File: config.mk
export PLATFORM = asap7
export DESIGN_NAME = steering_controller
export DESIGN_NICKNAME = d
export VERILOG_FILES = /design/src/rtl/steering_pkg.sv /design/src/rtl/steering_controller_pwm.sv /design/src/rtl/steering_controller.sv
export SDC_FILE = /design/constraint.sdc
export NUM_CORES = 1
export LEC_CHECK = 0
export ABC_AREA = 0
export BUFFER_PORTS_ARGS = -buffer_cell BUFx3_ASAP7_75t_R
export CAP_MARGIN = 20
export CORE_MARGIN = 1.5
export CORE_UTILIZATION = 60
export CORNER = TC
export DETAILED_ROUTE_END_ITERATION = 7
export PLACE_DENSITY_LB_ADDON = 0.15
export SLEW_MARGIN = 20
export SYNTH_ARGS = -nofsm -noshare
export SYNTH_HDL_FRONTEND = slang
export SYNTH_HIERARCHICAL = 1
export SYNTH_MINIMUM_KEEP_SIZE = 0
export SYNTH_SLANG_ARGS = --single-unit
File: constraint.sdc
# times in ps, capacitances in fF
create_clock -name clk -period 1062 [get_ports clk]
set_input_delay 106.2 -clock clk [delete_from_list [all_inputs] [get_ports clk]]
set_output_delay 106.2 -clock clk [all_outputs]
set_load 1 [all_outputs]
File: src/rtl/steering_pkg.sv
`default_nettype none
// ============================================================================
// Module   : steering_pkg
// Purpose  : Shared types, widths and helpers for the steering controller:
//            FSM state encoding, duty-update actions and duty clamping.
// Revision : 1.0 - initial release
// ============================================================================
package steering_pkg;

    // Controller state, encoding visible on the state port
    typedef enum logic [1:0] {
        STOP   = 2'd0,
        TRACK  = 2'd1,
        SEARCH = 2'd2
    } steer_state_t;

    // Duty-register action decided in the first pipeline stage
    typedef enum logic [1:0] {
        ACT_NONE   = 2'd0,
        ACT_TRACK  = 2'd1,
        ACT_SEARCH = 2'd2,
        ACT_STOP   = 2'd3
    } duty_act_t;

    // Arithmetic widths of the steering law
    localparam int c_ERR_W  = 12;
    localparam int c_PROD_W = 16;
    localparam int c_SUM_W  = 17;

    // Largest duty a PWM_W-bit counter can express (2^PWM_W - 1)
    function automatic int unsigned duty_max(input int unsigned pwm_w);
        return (32'd1 << pwm_w) - 32'd1;
    endfunction

    // Saturate a signed wheel command into [0, 2^pwm_w - 1]
    function automatic logic [15:0] clamp_duty(input logic signed [16:0] value,
                                               input int unsigned       pwm_w);
        logic signed [16:0] max_v;
        max_v = 17'(duty_max(pwm_w));
        if (value < 0) begin
            return '0;
        end else if (value > max_v) begin
            return max_v[15:0];
        end else begin
            return value[15:0];
        end
    endfunction

endpackage
`default_nettype wire

File: src/rtl/steering_controller_pwm.sv
`default_nettype none
// ============================================================================
// Module   : pwm_gen
// Purpose  : Free-running PWM counter driving two channels. Each channel keeps
//            a shadow copy of its duty that only reloads at the counter wrap,
//            so a period is never truncated. Outputs are registered so they
//            are glitch-free.
// Revision : 1.0 - initial release
// ============================================================================
module pwm_gen
    import steering_pkg::*;
#(
    parameter int PWM_W = 10
) (
    input  logic             clk,
    input  logic             rst_n,
    input  logic [PWM_W-1:0] duty_left,
    input  logic [PWM_W-1:0] duty_right,
    output logic             pwm_left,
    output logic             pwm_right
);

    localparam logic [PWM_W-1:0] c_CNT_MAX = '1;

    logic [PWM_W-1:0] r_cnt;
    logic [PWM_W-1:0] w_cnt_next;
    logic             w_wrap;
    logic [PWM_W-1:0] w_duty [2];
    logic [1:0]       w_pwm;

    assign w_cnt_next = r_cnt + 1'b1;
    assign w_wrap     = (r_cnt == c_CNT_MAX);
    assign w_duty[0]  = duty_left;
    assign w_duty[1]  = duty_right;

    // Period counter, restarts at zero on reset release
    always_ff @(posedge clk or negedge rst_n) begin
        if (!rst_n) begin
            r_cnt <= '0;
        end else begin
            r_cnt <= w_cnt_next;
        end
    end

    generate
        for (genvar gi = 0; gi < 2; gi++) begin : g_chan
            logic [PWM_W-1:0] r_active;
            logic [PWM_W-1:0] w_active_next;
            logic             r_pwm;

            assign w_active_next = w_wrap ? w_duty[gi] : r_active;

            // Shadow duty loads at the wrap; the output register holds
            // (cnt < active_duty) for the cycle the counter is about to enter
            always_ff @(posedge clk or negedge rst_n) begin
                if (!rst_n) begin
                    r_active <= '0;
                    r_pwm    <= 1'b0;
                end else begin
                    r_active <= w_active_next;
                    r_pwm    <= (w_cnt_next < w_active_next);
                end
            end

            assign w_pwm[gi] = r_pwm;
        end
    endgenerate

    assign pwm_left  = w_pwm[0];
    assign pwm_right = w_pwm[1];

endmodule
`default_nettype wire

File: src/rtl/steering_controller.sv
`default_nettype none
// ============================================================================
// Module   : steering_controller
// Purpose  : Turns the per-frame line centroid into left/right motor duties
//            through a proportional steering law, a lost-line search/stop
//            state machine and a dual-channel PWM generator.
// Revision : 1.0 - initial release
// ============================================================================
module steering_controller
    import steering_pkg::*;
#(
    parameter int IMG_W        = 640,
    parameter int PWM_W        = 10,
    parameter int BASE_SPEED   = 512,
    parameter int KP           = 3,
    parameter int KP_SHIFT     = 2,
    parameter int SEARCH_SPEED = 300,
    parameter int LOST_FRAMES  = 15
) (
    input  logic             clk,
    input  logic             rst_n,
    input  logic             enable,
    input  logic [10:0]      centroid_x,
    input  logic             centroid_ready,
    input  logic             line_valid,
    input  logic             line_lost,
    output logic             pwm_left,
    output logic             pwm_right,
    output logic [PWM_W-1:0] duty_left,
    output logic [PWM_W-1:0] duty_right,
    output logic [1:0]       state
);

    localparam logic [11:0]                 c_IMG_W  = 12'(IMG_W);
    localparam logic signed [c_ERR_W-1:0]   c_HALF   = 12'(IMG_W / 2);
    localparam logic signed [c_PROD_W-1:0]  c_KP     = 16'(KP);
    localparam logic signed [c_SUM_W-1:0]   c_BASE   = 17'(BASE_SPEED);
    localparam logic [PWM_W-1:0]            c_SEARCH = PWM_W'(SEARCH_SPEED);
    localparam logic [7:0]                  c_LOST   = 8'(LOST_FRAMES);

    // ------------------------------------------------------------------
    // Frame qualification and first-stage arithmetic
    // ------------------------------------------------------------------
    logic                        w_valid;
    logic signed [c_ERR_W-1:0]   w_err;
    logic signed [c_PROD_W-1:0]  w_err_ext;
    logic signed [c_PROD_W-1:0]  w_prod;

    // line_lost overrides line_valid; columns outside the image are rejected
    assign w_valid   = line_valid & ~line_lost & ({1'b0, centroid_x} < c_IMG_W);
    assign w_err     = $signed({1'b0, centroid_x}) - c_HALF;
    assign w_err_ext = {{(c_PROD_W - c_ERR_W){w_err[c_ERR_W-1]}}, w_err};
    assign w_prod    = w_err_ext * c_KP;

    // ------------------------------------------------------------------
    // FSM and stage-1 registers
    // ------------------------------------------------------------------
    steer_state_t                r_state;
    steer_state_t                w_state_next;
    duty_act_t                   w_act;
    duty_act_t                   r_act;
    logic [7:0]                  r_lost_cnt;
    logic [7:0]                  w_lost_next;
    logic [7:0]                  w_lost_inc;
    logic                        w_lost_hit;
    logic signed [c_ERR_W-1:0]   r_last_err;
    logic signed [c_PROD_W-1:0]  r_prod;
    logic                        r_search_right;

    assign w_lost_inc = r_lost_cnt + 8'd1;
    assign w_lost_hit = (w_lost_inc == c_LOST);

    // State register
    always_ff @(posedge clk or negedge rst_n) begin
        if (!rst_n) begin
            r_state <= STOP;
        end else begin
            r_state <= w_state_next;
        end
    end

    // Next-state decision; enable low forces STOP regardless of any frame
    always_comb begin
        w_state_next = r_state;
        if (!enable) begin
            w_state_next = STOP;
        end else if (centroid_ready) begin
            case (r_state)
                STOP: begin
                    if (w_valid) w_state_next = TRACK;
                end
                TRACK: begin
                    if (w_valid)                 w_state_next = TRACK;
                    else if (c_LOST == 8'd1)     w_state_next = STOP;
                    else                         w_state_next = SEARCH;
                end
                SEARCH: begin
                    if (w_valid)                 w_state_next = TRACK;
                    else if (w_lost_hit)         w_state_next = STOP;
                end
                default: w_state_next = STOP;
            endcase
        end
    end

    // Per-frame outputs of the FSM: duty action and lost-frame counter
    always_comb begin
        w_act       = ACT_NONE;
        w_lost_next = r_lost_cnt;
        if (!enable) begin
            w_act       = ACT_STOP;
            w_lost_next = '0;
        end else if (centroid_ready) begin
            case (r_state)
                STOP: begin
                    if (w_valid) w_act = ACT_TRACK;
                    w_lost_next = '0;
                end
                TRACK: begin
                    if (w_valid) begin
                        w_act       = ACT_TRACK;
                        w_lost_next = '0;
                    end else if (c_LOST == 8'd1) begin
                        w_act       = ACT_STOP;
                        w_lost_next = '0;
                    end else begin
                        w_act       = ACT_SEARCH;
                        w_lost_next = 8'd1;
                    end
                end
                SEARCH: begin
                    if (w_valid) begin
                        w_act       = ACT_TRACK;
                        w_lost_next = '0;
                    end else if (w_lost_hit) begin
                        w_act       = ACT_STOP;
                        w_lost_next = '0;
                    end else begin
                        w_lost_next = w_lost_inc;
                    end
                end
                default: begin
                    w_act       = ACT_STOP;
                    w_lost_next = '0;
                end
            endcase
        end
    end

    // Stage-1 pipeline: register the action, the product and the error memory
    always_ff @(posedge clk or negedge rst_n) begin
        if (!rst_n) begin
            r_act          <= ACT_NONE;
            r_lost_cnt     <= '0;
            r_last_err     <= '0;
            r_prod         <= '0;
            r_search_right <= 1'b0;
        end else begin
            r_act      <= w_act;
            r_lost_cnt <= w_lost_next;
            if (enable && centroid_ready && w_valid) begin
                r_last_err <= w_err;
                r_prod     <= w_prod;
            end
            // Search toward the side the line was last seen on
            if (w_act == ACT_SEARCH) begin
                r_search_right <= (r_last_err < 0);
            end
        end
    end

    // ------------------------------------------------------------------
    // Stage-2: correction, wheel sums and duty registers
    // ------------------------------------------------------------------
    logic signed [c_SUM_W-1:0] w_corr;
    logic signed [c_SUM_W-1:0] w_sum_left;
    logic signed [c_SUM_W-1:0] w_sum_right;

    assign w_corr      = $signed({r_prod[c_PROD_W-1], r_prod}) >>> KP_SHIFT;
    assign w_sum_left  = c_BASE + w_corr;
    assign w_sum_right = c_BASE - w_corr;

    // Duty registers; enable low zeroes them on the very next clock
    always_ff @(posedge clk or negedge rst_n) begin
        if (!rst_n) begin
            duty_left  <= '0;
            duty_right <= '0;
        end else if (!enable) begin
            duty_left  <= '0;
            duty_right <= '0;
        end else begin
            case (r_act)
                ACT_TRACK: begin
                    duty_left  <= PWM_W'(clamp_duty(w_sum_left, PWM_W));
                    duty_right <= PWM_W'(clamp_duty(w_sum_right, PWM_W));
                end
                ACT_SEARCH: begin
                    if (r_search_right) begin
                        duty_left  <= '0;
                        duty_right <= c_SEARCH;
                    end else begin
                        duty_left  <= c_SEARCH;
                        duty_right <= '0;
                    end
                end
                ACT_STOP: begin
                    duty_left  <= '0;
                    duty_right <= '0;
                end
                default: ;
            endcase
        end
    end

    assign state = r_state;

    // ------------------------------------------------------------------
    // PWM generator
    // ------------------------------------------------------------------
    pwm_gen #(
        .PWM_W (PWM_W)
    ) u_pwm (
        .clk        (clk),
        .rst_n      (rst_n),
        .duty_left  (duty_left),
        .duty_right (duty_right),
        .pwm_left   (pwm_left),
        .pwm_right  (pwm_right)
    );

endmodule
`default_nettype wire

## Word-level counts from Yosys, hierarchy flattened

Index checks and enable logic that the tools add are counted.
Widths: inputs -> output; s select.

| word-level totals | value |
|---|---|
| register bits after elaboration | 92 |
| latch bits | 0 |
| bits in writable memories | 0 |
| ROM bits | 0 |
| input bits | 17 |
| word-level logic and storage cells | 77 |
| memories | 0 |

| operators by class | value |
|---|---|
| add/sub/neg operators | 5 |
| multiply operators | 1 |
| div/mod/pow operators | 0 |
| magnitude comparators | 8 |
| equal/unequal tests | 12 |
| shift operators | 0 |
| mux-type cells | 31 |
| bitwise gates (word level) | 3 |
| reductions and logical operators | 4 |

Operators with widths:

| operator | count |
|---|---|
| $mux 10 | 8 |
| $pmux 10 s3 | 2 |
| $mux 8 | 4 |
| $gt 14x11->1 const B | 2 |
| $lt 14x1->1 const B | 2 |
| $lt 10x10->1 | 2 |
| $mux 2 | 10 |
| $mux 9 | 2 |
| $pmux 8 s2 | 1 |
| $mul 12x3->15 const B | 1 |
| $add 11x13->14 const A | 1 |
| $sub 11x13->14 const A | 1 |
| $lt 12x1->1 const B | 1 |
| $pmux 2 s3 | 2 |
| $sub 11x9->12 const B | 1 |
| $lt 11x10->1 const B | 1 |
| $add 10x1->10 const B | 1 |
| $eq 10x10->1 const B | 1 |
| $add 8x1->8 const B | 1 |
| $eq 2x2->1 const B | 4 |
| $eq 8x4->1 const B | 1 |
| $eq 2x1->1 const B | 2 |
| $ne 4x1->1 const B | 1 |
| $ne 4x4->1 const B | 1 |
| other kinds (8) | 11 |

## Longest topological paths before layout

Gate-level depths: netlist (run 1).

| logic depth | value |
|---|---|
| word-level depth | 8 |
| gate-level depth with buffers | 11 |

## By module

Netlist (run 1), hierarchy kept.

Modules (own cells, without submodules):

| module | instances | cells an instance | area an instance (um^2) | seq. area each (um^2) |
|---|---|---|---|---|
| steering_controller | 1 | 292 | 41.101 | 17.059 |
| pwm_gen | 1 | 184 | 26.900 | 12.131 |

## Worst setup path before layout (run 1)

No wires, ideal clock.

| timing path | value |
|---|---|
| path type | register to register |
| start point | register u_pwm.r_cnt[0] |
| end point | register u_pwm.g_chan[1].r_pwm, in the netlist u_pwm/pwm_right |
| library setup time | 8.3 ps |
| data arrival time | 376.8 ps |
| required time | 1053.7 ps |
| slack | 676.8 ps |
| cell stages (with the launch flop) | 10 |
| buffers on the path | 2 |
| path through | DFFASRHQNx1 -> OR5x1 -> BUFx6f -> OR3x2 -> BUFx6f -> OA211x2 -> OR4x1 -> AO221x1 -> OA211x2 -> OA21x2 |

| on the way | value |
|---|---|
| cells in the longest elaborated chain, start to end | 3 |
| elaborated cells on any way between the ends | 4 |
| those cells by class | 1 x add/sub; 1 x order compare; 1 x eq/ne; 1 x mux |

Ends and longest elaborated chain:

| what | RTL line | RTL |
|---|---|---|
| start, declared | steering_controller_pwm.sv:25 | `logic [PWM_W-1:0] r_cnt;` |
| start signal, assigned | steering_controller_pwm.sv:41 | `r_cnt <= w_cnt_next;` |
| branches (longest 2 deep; another with $add 10x1->10) | n/a |  |
| $lt 10x10->1 * | steering_controller_pwm.sv:61 | `r_pwm <= (w_cnt_next < w_active_next);` |
| end signal, assigned | steering_controller_pwm.sv:61 |  |
| end, declared | steering_controller_pwm.sv:49 | `logic r_pwm;` |

Every way passes the cells marked *.
A chain may end at the register's enable or synchronous reset.

## Final worst setup path (run 1)

Ends and elaborated chain as after synthesis.

==> results of run 1 <==
[power breakdown]
part	internal [mW]	total, mW	switching, mW	leakage (nW)
Combinational	0.0199	0.0412	0.0212	43.9
Sequential	0.0643	0.0737	0.00933	11.9
Clock	0.0178	0.0457	0.0279	1.37
Total	0.102	0.160	0.0584	57.2
[worst min-delay path by stage]
| stage | from | endpoint | depth (start not counted) |
|---|---|---|---|
| 6_report | rst_n | u_pwm/pwm_left | 1 |
| 3_5_place_dp | duty_right[2] | duty_right[2] | 1 |
| 5_1_grt | rst_n | u_pwm/pwm_left | 1 |
| 2_1_floorplan | duty_right[2] | duty_right[2] | 1 |
| 4_1_cts | duty_right[2] | duty_right[2] | 1 |
| 3_3_place_gp | duty_left[5] | duty_left[5] | 1 |
[cells in the mapped netlist (9+ instances only)]
library cell,n,area share
DFFASRHQNx1_ASAP7_75t_R,77,0.43
INVx1_ASAP7_75t_R,63,0.041
NAND2x1_ASAP7_75t_R,36,0.046
OA21x2_ASAP7_75t_R,36,0.054
AO21x1_ASAP7_75t_R,29,0.037
OAI21x1_ASAP7_75t_R,22,0.038
XNOR2x2_ASAP7_75t_R,20,0.047
BUFx2_ASAP7_75t_R,17,0.018
AND2x2_ASAP7_75t_R,16,0.021
NOR2x1_ASAP7_75t_R,15,0.019
OR2x2_ASAP7_75t_R,13,0.017
OR4x1_ASAP7_75t_R,13,0.020
AOI21x1_ASAP7_75t_R,12,0.021
AND3x1_ASAP7_75t_R,11,0.014
OR3x1_ASAP7_75t_R,11,0.014
AO32x1_ASAP7_75t_R,9,0.015
OA211x2_ASAP7_75t_R,9,0.015
[registers in the layout, summed over array words and instances (netlist names)]
register and cells:
u_pwm/r_cnt 10, u_pwm/pwm_left 1, u_pwm/pwm_right 1, r_last_err 1
r_lost_cnt 8, duty_left 10, r_prod 11, u_pwm/g_chan.r_active 20
r_act 2, state 2, duty_right 10, r_search_right 1
[cell type report]
| type | instances | area share |
|---|---|---|
| timing repair buffer | 42 | 0.05447 |
| tap | 76 | 0.02915 |
| tie | 77 | 0.04430 |
| inverter | 64 | 0.03702 |
| sequential | 77 | 0.3840 |
| multi-input combinational | 303 | 0.4346 |
| clock buffer | 13 | 0.01554 |
| clock inverter | 1 | 0.0009590 |
[routing by layer]
metal	routed length (um)	up-vias	GRT usage
M1	-	1726	-
M3	611	224	0.1708
M7	0	-	0
M6	0	0	0
M2	416	2511	0.1742
M4	93	27	0.02144
M5	31	0	0.02447
[logic make-up after synthesis]
logic type      after synthesis  synth area share
fa+ha+maj                     6           0.01179
flops                        77            0.4292
compound gates              136            0.2232
other cells                   2          0.001286
simple gates                137            0.1940
buf+inv                      94           0.08362
xor+xnor                     24           0.05682
[through the flow]
| stage | setup WS [ps] | utilization | area (um2) |
|---|---|---|---|
| floorplan | 676.9 | - | 71.28 |
| global placement | 596.3 | 0.6826 | 74.12 |
| detailed placement | 591.9 | 0.6826 | 74.12 |
| CTS | 586.8 | 0.6941 | 75.38 |
| global route | 571.8 | 0.7001 | 76.02 |
| finish | 583.5 | 0.7001 | 76.02 |
[critical path, delay by kind of cell (launching register included)]
family	cells	cell delay [ps]
and+or+nand+nor	3	237
DFF	1	89
AOI/OAI and AO/OA	5	144
==> key figures, run 1 <==
Run status
  – Status: finished, final reports clean

Global routing
  – Vias in the first global route: 4089
  – Grt ovf: 0
  – Largest net degree at the start of global routing: 78
  – First-pass GRT wire length: 1933 um
  – GRT Total Usage: 0.08040

Critical path
  – Arrival time of the worst setup path: 540 ps
  – Critical path required time: 1124 ps
  – Critical path launch point type: register
  – Most common cell type on the critical path: OA211x2_ASAP7_75t_R
  – Critical setup path kind: reg -> reg
  – Capture instance of the worst register-to-register path: u_pwm/pwm_right
  – Cell-by-cell trace of the critical path: OR5x1, OR3x2, OR3x1, OA211x2, AO21x1, AO221x1, OA211x2, OA21x2
  – Highest fanout seen on the critical path: 23
  – R2R setup slack: 584 ps
  – Worst Setup EP: u_pwm/pwm_right
  – Worst flop-to-flop path startpoint: u_pwm/r_cnt[0]
  – CP peak stage delay: 105 ps
  – Critical Path End Type: register
  – Worst setup path start: u_pwm/r_cnt[0]
  – Number of cell instances on the worst register-to-register path: 8
  – Slowest-stage cell, CP: OR5x1_ASAP7_75t_R

Finish
  – # nets final: 591
  – Area occupied by multi-input gates: 33.04 um2
  – Proportion of layout cells with a drive suffix above 1: 0.3068
  – Number of antenna cells inserted: 0
  – Final cell count without fillers: 653
  – Number of fill cells: 588
  – Combined flip-flop and latch cell area: 29.19 um2
  – Commonest non-fill, non-tap cells in the layout: DFFASRHQNx1_ASAP7_75t_R, TIEHIx1_ASAP7_75t_R, INVx1_ASAP7_75t_R
  – Layout-stage area growth over the synthesis result: 11.79%

STA
  – Final setup violation count: 0
  – Headroom to the max-slew limit: 0.5849
  – F_max: 2090 MHz
  – Min Clock Period, post-route: 478.5 ps
  – Final-report max-slew violation count: 0
  – Setup repair after global routing missed its margin: false
  – Worst Clk Skew: 6.233 ps
  – Setup TNS: 0 ps
  – Transition at the pin with the smallest max-transition slack: 132.8 ps
  – Number of hold violations in the final report: 0
  – Hold Worst Slack: 33.65 ps
  – Final critical-path share of the clock period: 0.4505

Pwr
  – Overall power after layout: 160.5 uW
  – Worst voltage drop across the vdd grid: 976.9 uV
  – Power Density: 2111 nW/um2
  – Leakage dissipation: 57.18 nW

Routing
  – First DRT Iteration DRCs: 103
  – Wire length after detailed routing: 1152 um
  – Post-detailed-route wirelength per cell: 1.764 um
  – Per-cell via count in the routed design: 6.873
  – Final ANT Viol Nets: 0
  – Via count: 4488
  – Remaining DRCs: 0
  – Detailed-routing iteration count for the pre-antenna-repair pass: 4

Job
  – Number of maximum-capacitance constraint violations: 0

Synthesis
  – Synthesized cell area: 68.00 um2
  – Warnings from Yosys: 33
  – Register bit total from synthesis: 77
  – Mean post-synth cell area: 0.1429 um2
  – Sequential-to-total area share from yosys stat: 0.4292
  – Count of cell types in the netlist: 43
  – Top flip-flop cell by instance count after synthesis: DFFASRHQNx1_ASAP7_75t_R
  – Share of flip-flops with an asynchronous set or reset: 1.000
  – Cells after Synth: 476

Floorplan
  – Floorplan core area: 108.6 um2
  – Count of pins on the block boundary: 41
  – Initial core utilization: 0.6262
  – Standard-cell row count: 38
  – Die area: 186.2 um2
  – Die boundary height: 13.65 um
  – Width of the die: 13.65 um

CTS
  – Post-CTS resize count: 0
  – CTS tree: built
  – CTS Hold Bufs: 0
  – Clock root cell: BUFx2_ASAP7_75t_R
  – Clock transition at the registers of the reported paths: 37 ps
  – Total CTS buffers: 9
  – Clock latency on the worst-skew pair: 65 ps
  – Number of sinks driven by the clock tree: 77
  – CTS max path bufs: 2
  – H-tree level count: 3
  – Post-CTS Repair Setup Buffers: 0

Placement
  – Placer congestion estimate: 0.5299
  – HPWL Detailed: 892.4 um
  – Port Buffer Count: 40
  – Number of cells after detailed placement: 637

Hold path
  – Worst min-delay path category: in -> async
No activity file was read; power rests on OpenSTA's default activity.
==> run 2, diff against run 1 <==
--- a/config.mk
+++ b/config.mk
@@ -5,7 +5,7 @@
 export SDC_FILE = /design/constraint.sdc
 export NUM_CORES = 1
 export LEC_CHECK = 0
-export ABC_AREA = 0
+export ABC_AREA = 1
 export BUFFER_PORTS_ARGS = -buffer_cell BUFx3_ASAP7_75t_R
 export CAP_MARGIN = 20
 export CORE_MARGIN = 1.5
==> constraint.sdc (replaced) <==
# times in ps, capacitances in fF
create_clock -name clk -period 500 [get_ports clk]
set_input_delay 50 -clock clk [delete_from_list [all_inputs] [get_ports clk]]
set_output_delay 50 -clock clk [all_outputs]
set_load 1 [all_outputs]
==> key figures, run 2 <==
Finish
  – Top Registers: u_pwm/g_chan.r_active x20, r_prod x11
  – # nets final: 732
  – Flip-flop count of the largest register, all copies and words added: 20
  – Largest register by flop count: u_pwm/g_chan.r_active
  – Proportion of layout cells with a drive suffix above 1: 0.2045
  – Commonest non-fill, non-tap cell in the layout: INVx1_ASAP7_75t_R
  – Number of antenna cells inserted: 0
  – Commonest non-fill, non-tap cells in the layout: INVx1_ASAP7_75t_R, NAND2x1_ASAP7_75t_R, DFFASRHQNx1_ASAP7_75t_R, TIEHIx1_ASAP7_75t_R, NOR2x1_ASAP7_75t_R
  – Layout-stage area growth over the synthesis result: 13.50%

STA
  – Worst Slack Setup Final: 115.9 ps
  – Final-report max-slew violation count: 0
  – F_max: 2604 MHz
  – Transition at the pin with the smallest max-transition slack: 145.3 ps
  – Worst Clk Skew: 4.257 ps
  – Number of hold violations in the final report: 0
  – Final critical-path share of the clock period: 0.7682
  – Min Clock Period, post-route: 384.1 ps
  – Headroom to the max-slew limit: 0.5461
  – Setup TNS: 0 ps
  – Setup repair after global routing missed its margin: false
  – Final setup violation count: 0

Pwr
  – Worst voltage drop across the vdd grid: 2058 uV
  – Sequential share of power: 0.382
  – Power Density: 4760 nW/um2
  – Leakage dissipation: 66.96 nW
  – Power spent charging and discharging nets: 156.5 uW
  – Portion of total power attributed to combinational logic: 0.330
  – Fraction of power spent switching nets: 0.3709
  – Proportion of power drawn by the clock network: 0.288
  – Pint: 265.3 uW

Job
  – Number of maximum-capacitance constraint violations: 0

Floorplan
  – Die area: 207.6 um2
  – Standard-cell row count: 41
  – Floorplan core area: 126.1 um2
  – Count of pins on the block boundary: 41
  – Width of the die: 14.41 um
  – Die boundary height: 14.41 um
  – Initial core utilization: 0.6190

Critical path
  – Critical path required time: 546 ps
  – Highest fanout seen on the critical path: 19
  – Critical setup path kind: reg -> reg
  – Number of cell instances on the worst register-to-register path: 11
  – Arrival time of the worst setup path: 430 ps
  – Critical Path End Type: register
  – Critical path launch point type: register

Routing
  – Wire length after detailed routing: 1326 um
  – Remaining DRCs: 0
  – Post-detailed-route wirelength per cell: 1.655 um
  – Per-cell via count in the routed design: 6.462
  – Final ANT Viol Nets: 0
  – Via count: 5176
  – Detailed-routing iteration count for the pre-antenna-repair pass: 3
  – First DRT Iteration DRCs: 71

CTS
  – Clock latency on the worst-skew pair: 64 ps
  – CTS tree: built
  – Post-CTS Repair Setup Buffers: 0
  – H-tree level count: 3
  – CTS max path bufs: 2
  – Clock transition at the registers of the reported paths: 23 ps
  – Total CTS buffers: 9
  – Number of sinks driven by the clock tree: 77
  – Clock root cell: BUFx4_ASAP7_75t_R

Global routing
  – M3 demand-to-capacity share in global routing: 0.1765
  – GRT Total Usage: 0.08175
  – First-pass GRT wire length: 2270 um
  – Global routing's busiest layer: M3
  – Largest net degree at the start of global routing: 78
  – Grt ovf: 0
  – M2 routing resource usage after global routing: 0.1759
  – Vias in the first global route: 4867
  – M4 Resource Use GR: 0.01773

Synthesis
  – Top flip-flop cell by instance count after synthesis: DFFASRHQNx1_ASAP7_75t_R
  – Mean post-synth cell area: 0.1303 um2
  – Sequential-to-total area share from yosys stat: 0.3739
  – Register bit total from synthesis: 77
  – Post-synth top area cell: DFFASRHQNx1_ASAP7_75t_R
  – Count of cell types in the netlist: 32
  – Cell types with the largest area share after synthesis: DFFASRHQNx1_ASAP7_75t_R, NAND2x1_ASAP7_75t_R, NOR2x1_ASAP7_75t_R
  – Area share of the largest cell type after synthesis: 0.3739
  – Synthesized cell area: 78.08 um2
  – Cells after Synth: 599
  – Warnings from Yosys: 33
  – Most numerous cell in the Yosys netlist: INVx1_ASAP7_75t_R
  – Commonest cells in the netlist: INVx1_ASAP7_75t_R, NAND2x1_ASAP7_75t_R, DFFASRHQNx1_ASAP7_75t_R, NOR2x1_ASAP7_75t_R, AOI21x1_ASAP7_75t_R
  – Share of flip-flops with an asynchronous set or reset: 1.000

Placement
  – Placer congestion estimate: 0.5259
  – Worst slack after detailed placement: 119.4 ps
  – HPWL Detailed: 1043 um
  – Port Buffer Count: 40

Hold path
  – Worst min-delay path category: in -> async

Run status
  – Status: finished, final reports clean
run 2: what timing repair did:
action | in CTS | in global routing
hold buffers | 1 | 3
endpoints found under the setup margin | 0 | 0
gates resized for setup | 0 | 0
hold endpoints to repair | 1 | 19
run 2: layout make-up:
class | instances | area [um2]
fillers | 692 | 37.51
repair buffers | 49 | 4.753
inverters | 100 | 4.520
well taps | 82 | 2.391
clock buffers | 15 | 1.720
tie cells | 77 | 3.368
multi-input cells | 401 | 42.68
flip-flops and latches | 77 | 29.19
run 2: metrics by stage:
stage	utilization	cells	hold WS (ps)	instance area [um2]	total power, mW
CTS	0.6958	796	12.24	87.76	0.4223
detailed placement	0.6815	780	58.99	85.96	0.3021
finish	0.7026	801	12.13	88.62	0.4218
floorplan	-	674	28.84	81.36	0.2730
global placement	0.6815	780	58.53	85.96	0.3001
global route	0.7026	801	7.546	88.62	0.4385
run 2: critical path, stage by stage (launching register included):
cell and delay (ps):
DFFASRHQNx1_ASAP7_75t_R 86, NOR2x2_ASAP7_75t_R 27, NAND2x2_ASAP7_75t_R 28, NOR2x2_ASAP7_75t_R 20
NAND2x2_ASAP7_75t_R 40, BUFx6f_ASAP7_75t_R 41, NOR2x1_ASAP7_75t_R 29, OAI21x1_ASAP7_75t_R 24
AOI21x1_ASAP7_75t_R 17, AOI21x1_ASAP7_75t_R 16, OAI21x1_ASAP7_75t_R 16, AOI21x1_ASAP7_75t_R 13
run 2: path summary, 6_finish.rpt:
path | from | end | slack [ps]
setup / recovery | u_pwm/r_cnt[0] | u_pwm/pwm_right | 116
hold / removal | rst_n | u_pwm/r_cnt[2] | 12
setup reg to reg | u_pwm/r_cnt[0] | u_pwm/pwm_right | 116
hold reg to reg | u_pwm/g_chan[1].r_active[9] | u_pwm/g_chan[1].r_active[9] | 58
max in group asynchronous | rst_n | r_prod[7] | 387
min in group clk | centroid_ready | r_lost_cnt[0] | 15
run 2: metal layers:
| metal | up-vias | wire (um) |
|---|---|---|
| M1 | 2056 | - |
| M2 | 2873 | 491 |
| M3 | 213 | 720 |
| M4 | 34 | 80 |
| M5 | 0 | 34 |
| M6 | 0 | 0 |
| M7 | - | 0 |
run 2: kinds of logic after synthesis:
group	synth area share
xor+xnor	0.05752
other cells	0.001120
fa+ha+maj	0.003361
compound gates	0.2183
simple gates	0.2674
flops	0.3739
buf+inv	0.07843
run 2: power groups by stage:
stage / clock, mW / sequential, mW / combinational (mW)
floorplan: 0 / 0.160 / 0.113
global placement: 0 / 0.164 / 0.136
detailed placement: 0 / 0.165 / 0.137
CTS: 0.123 / 0.161 / 0.138
global route: 0.129 / 0.163 / 0.147
finish: 0.122 / 0.161 / 0.139
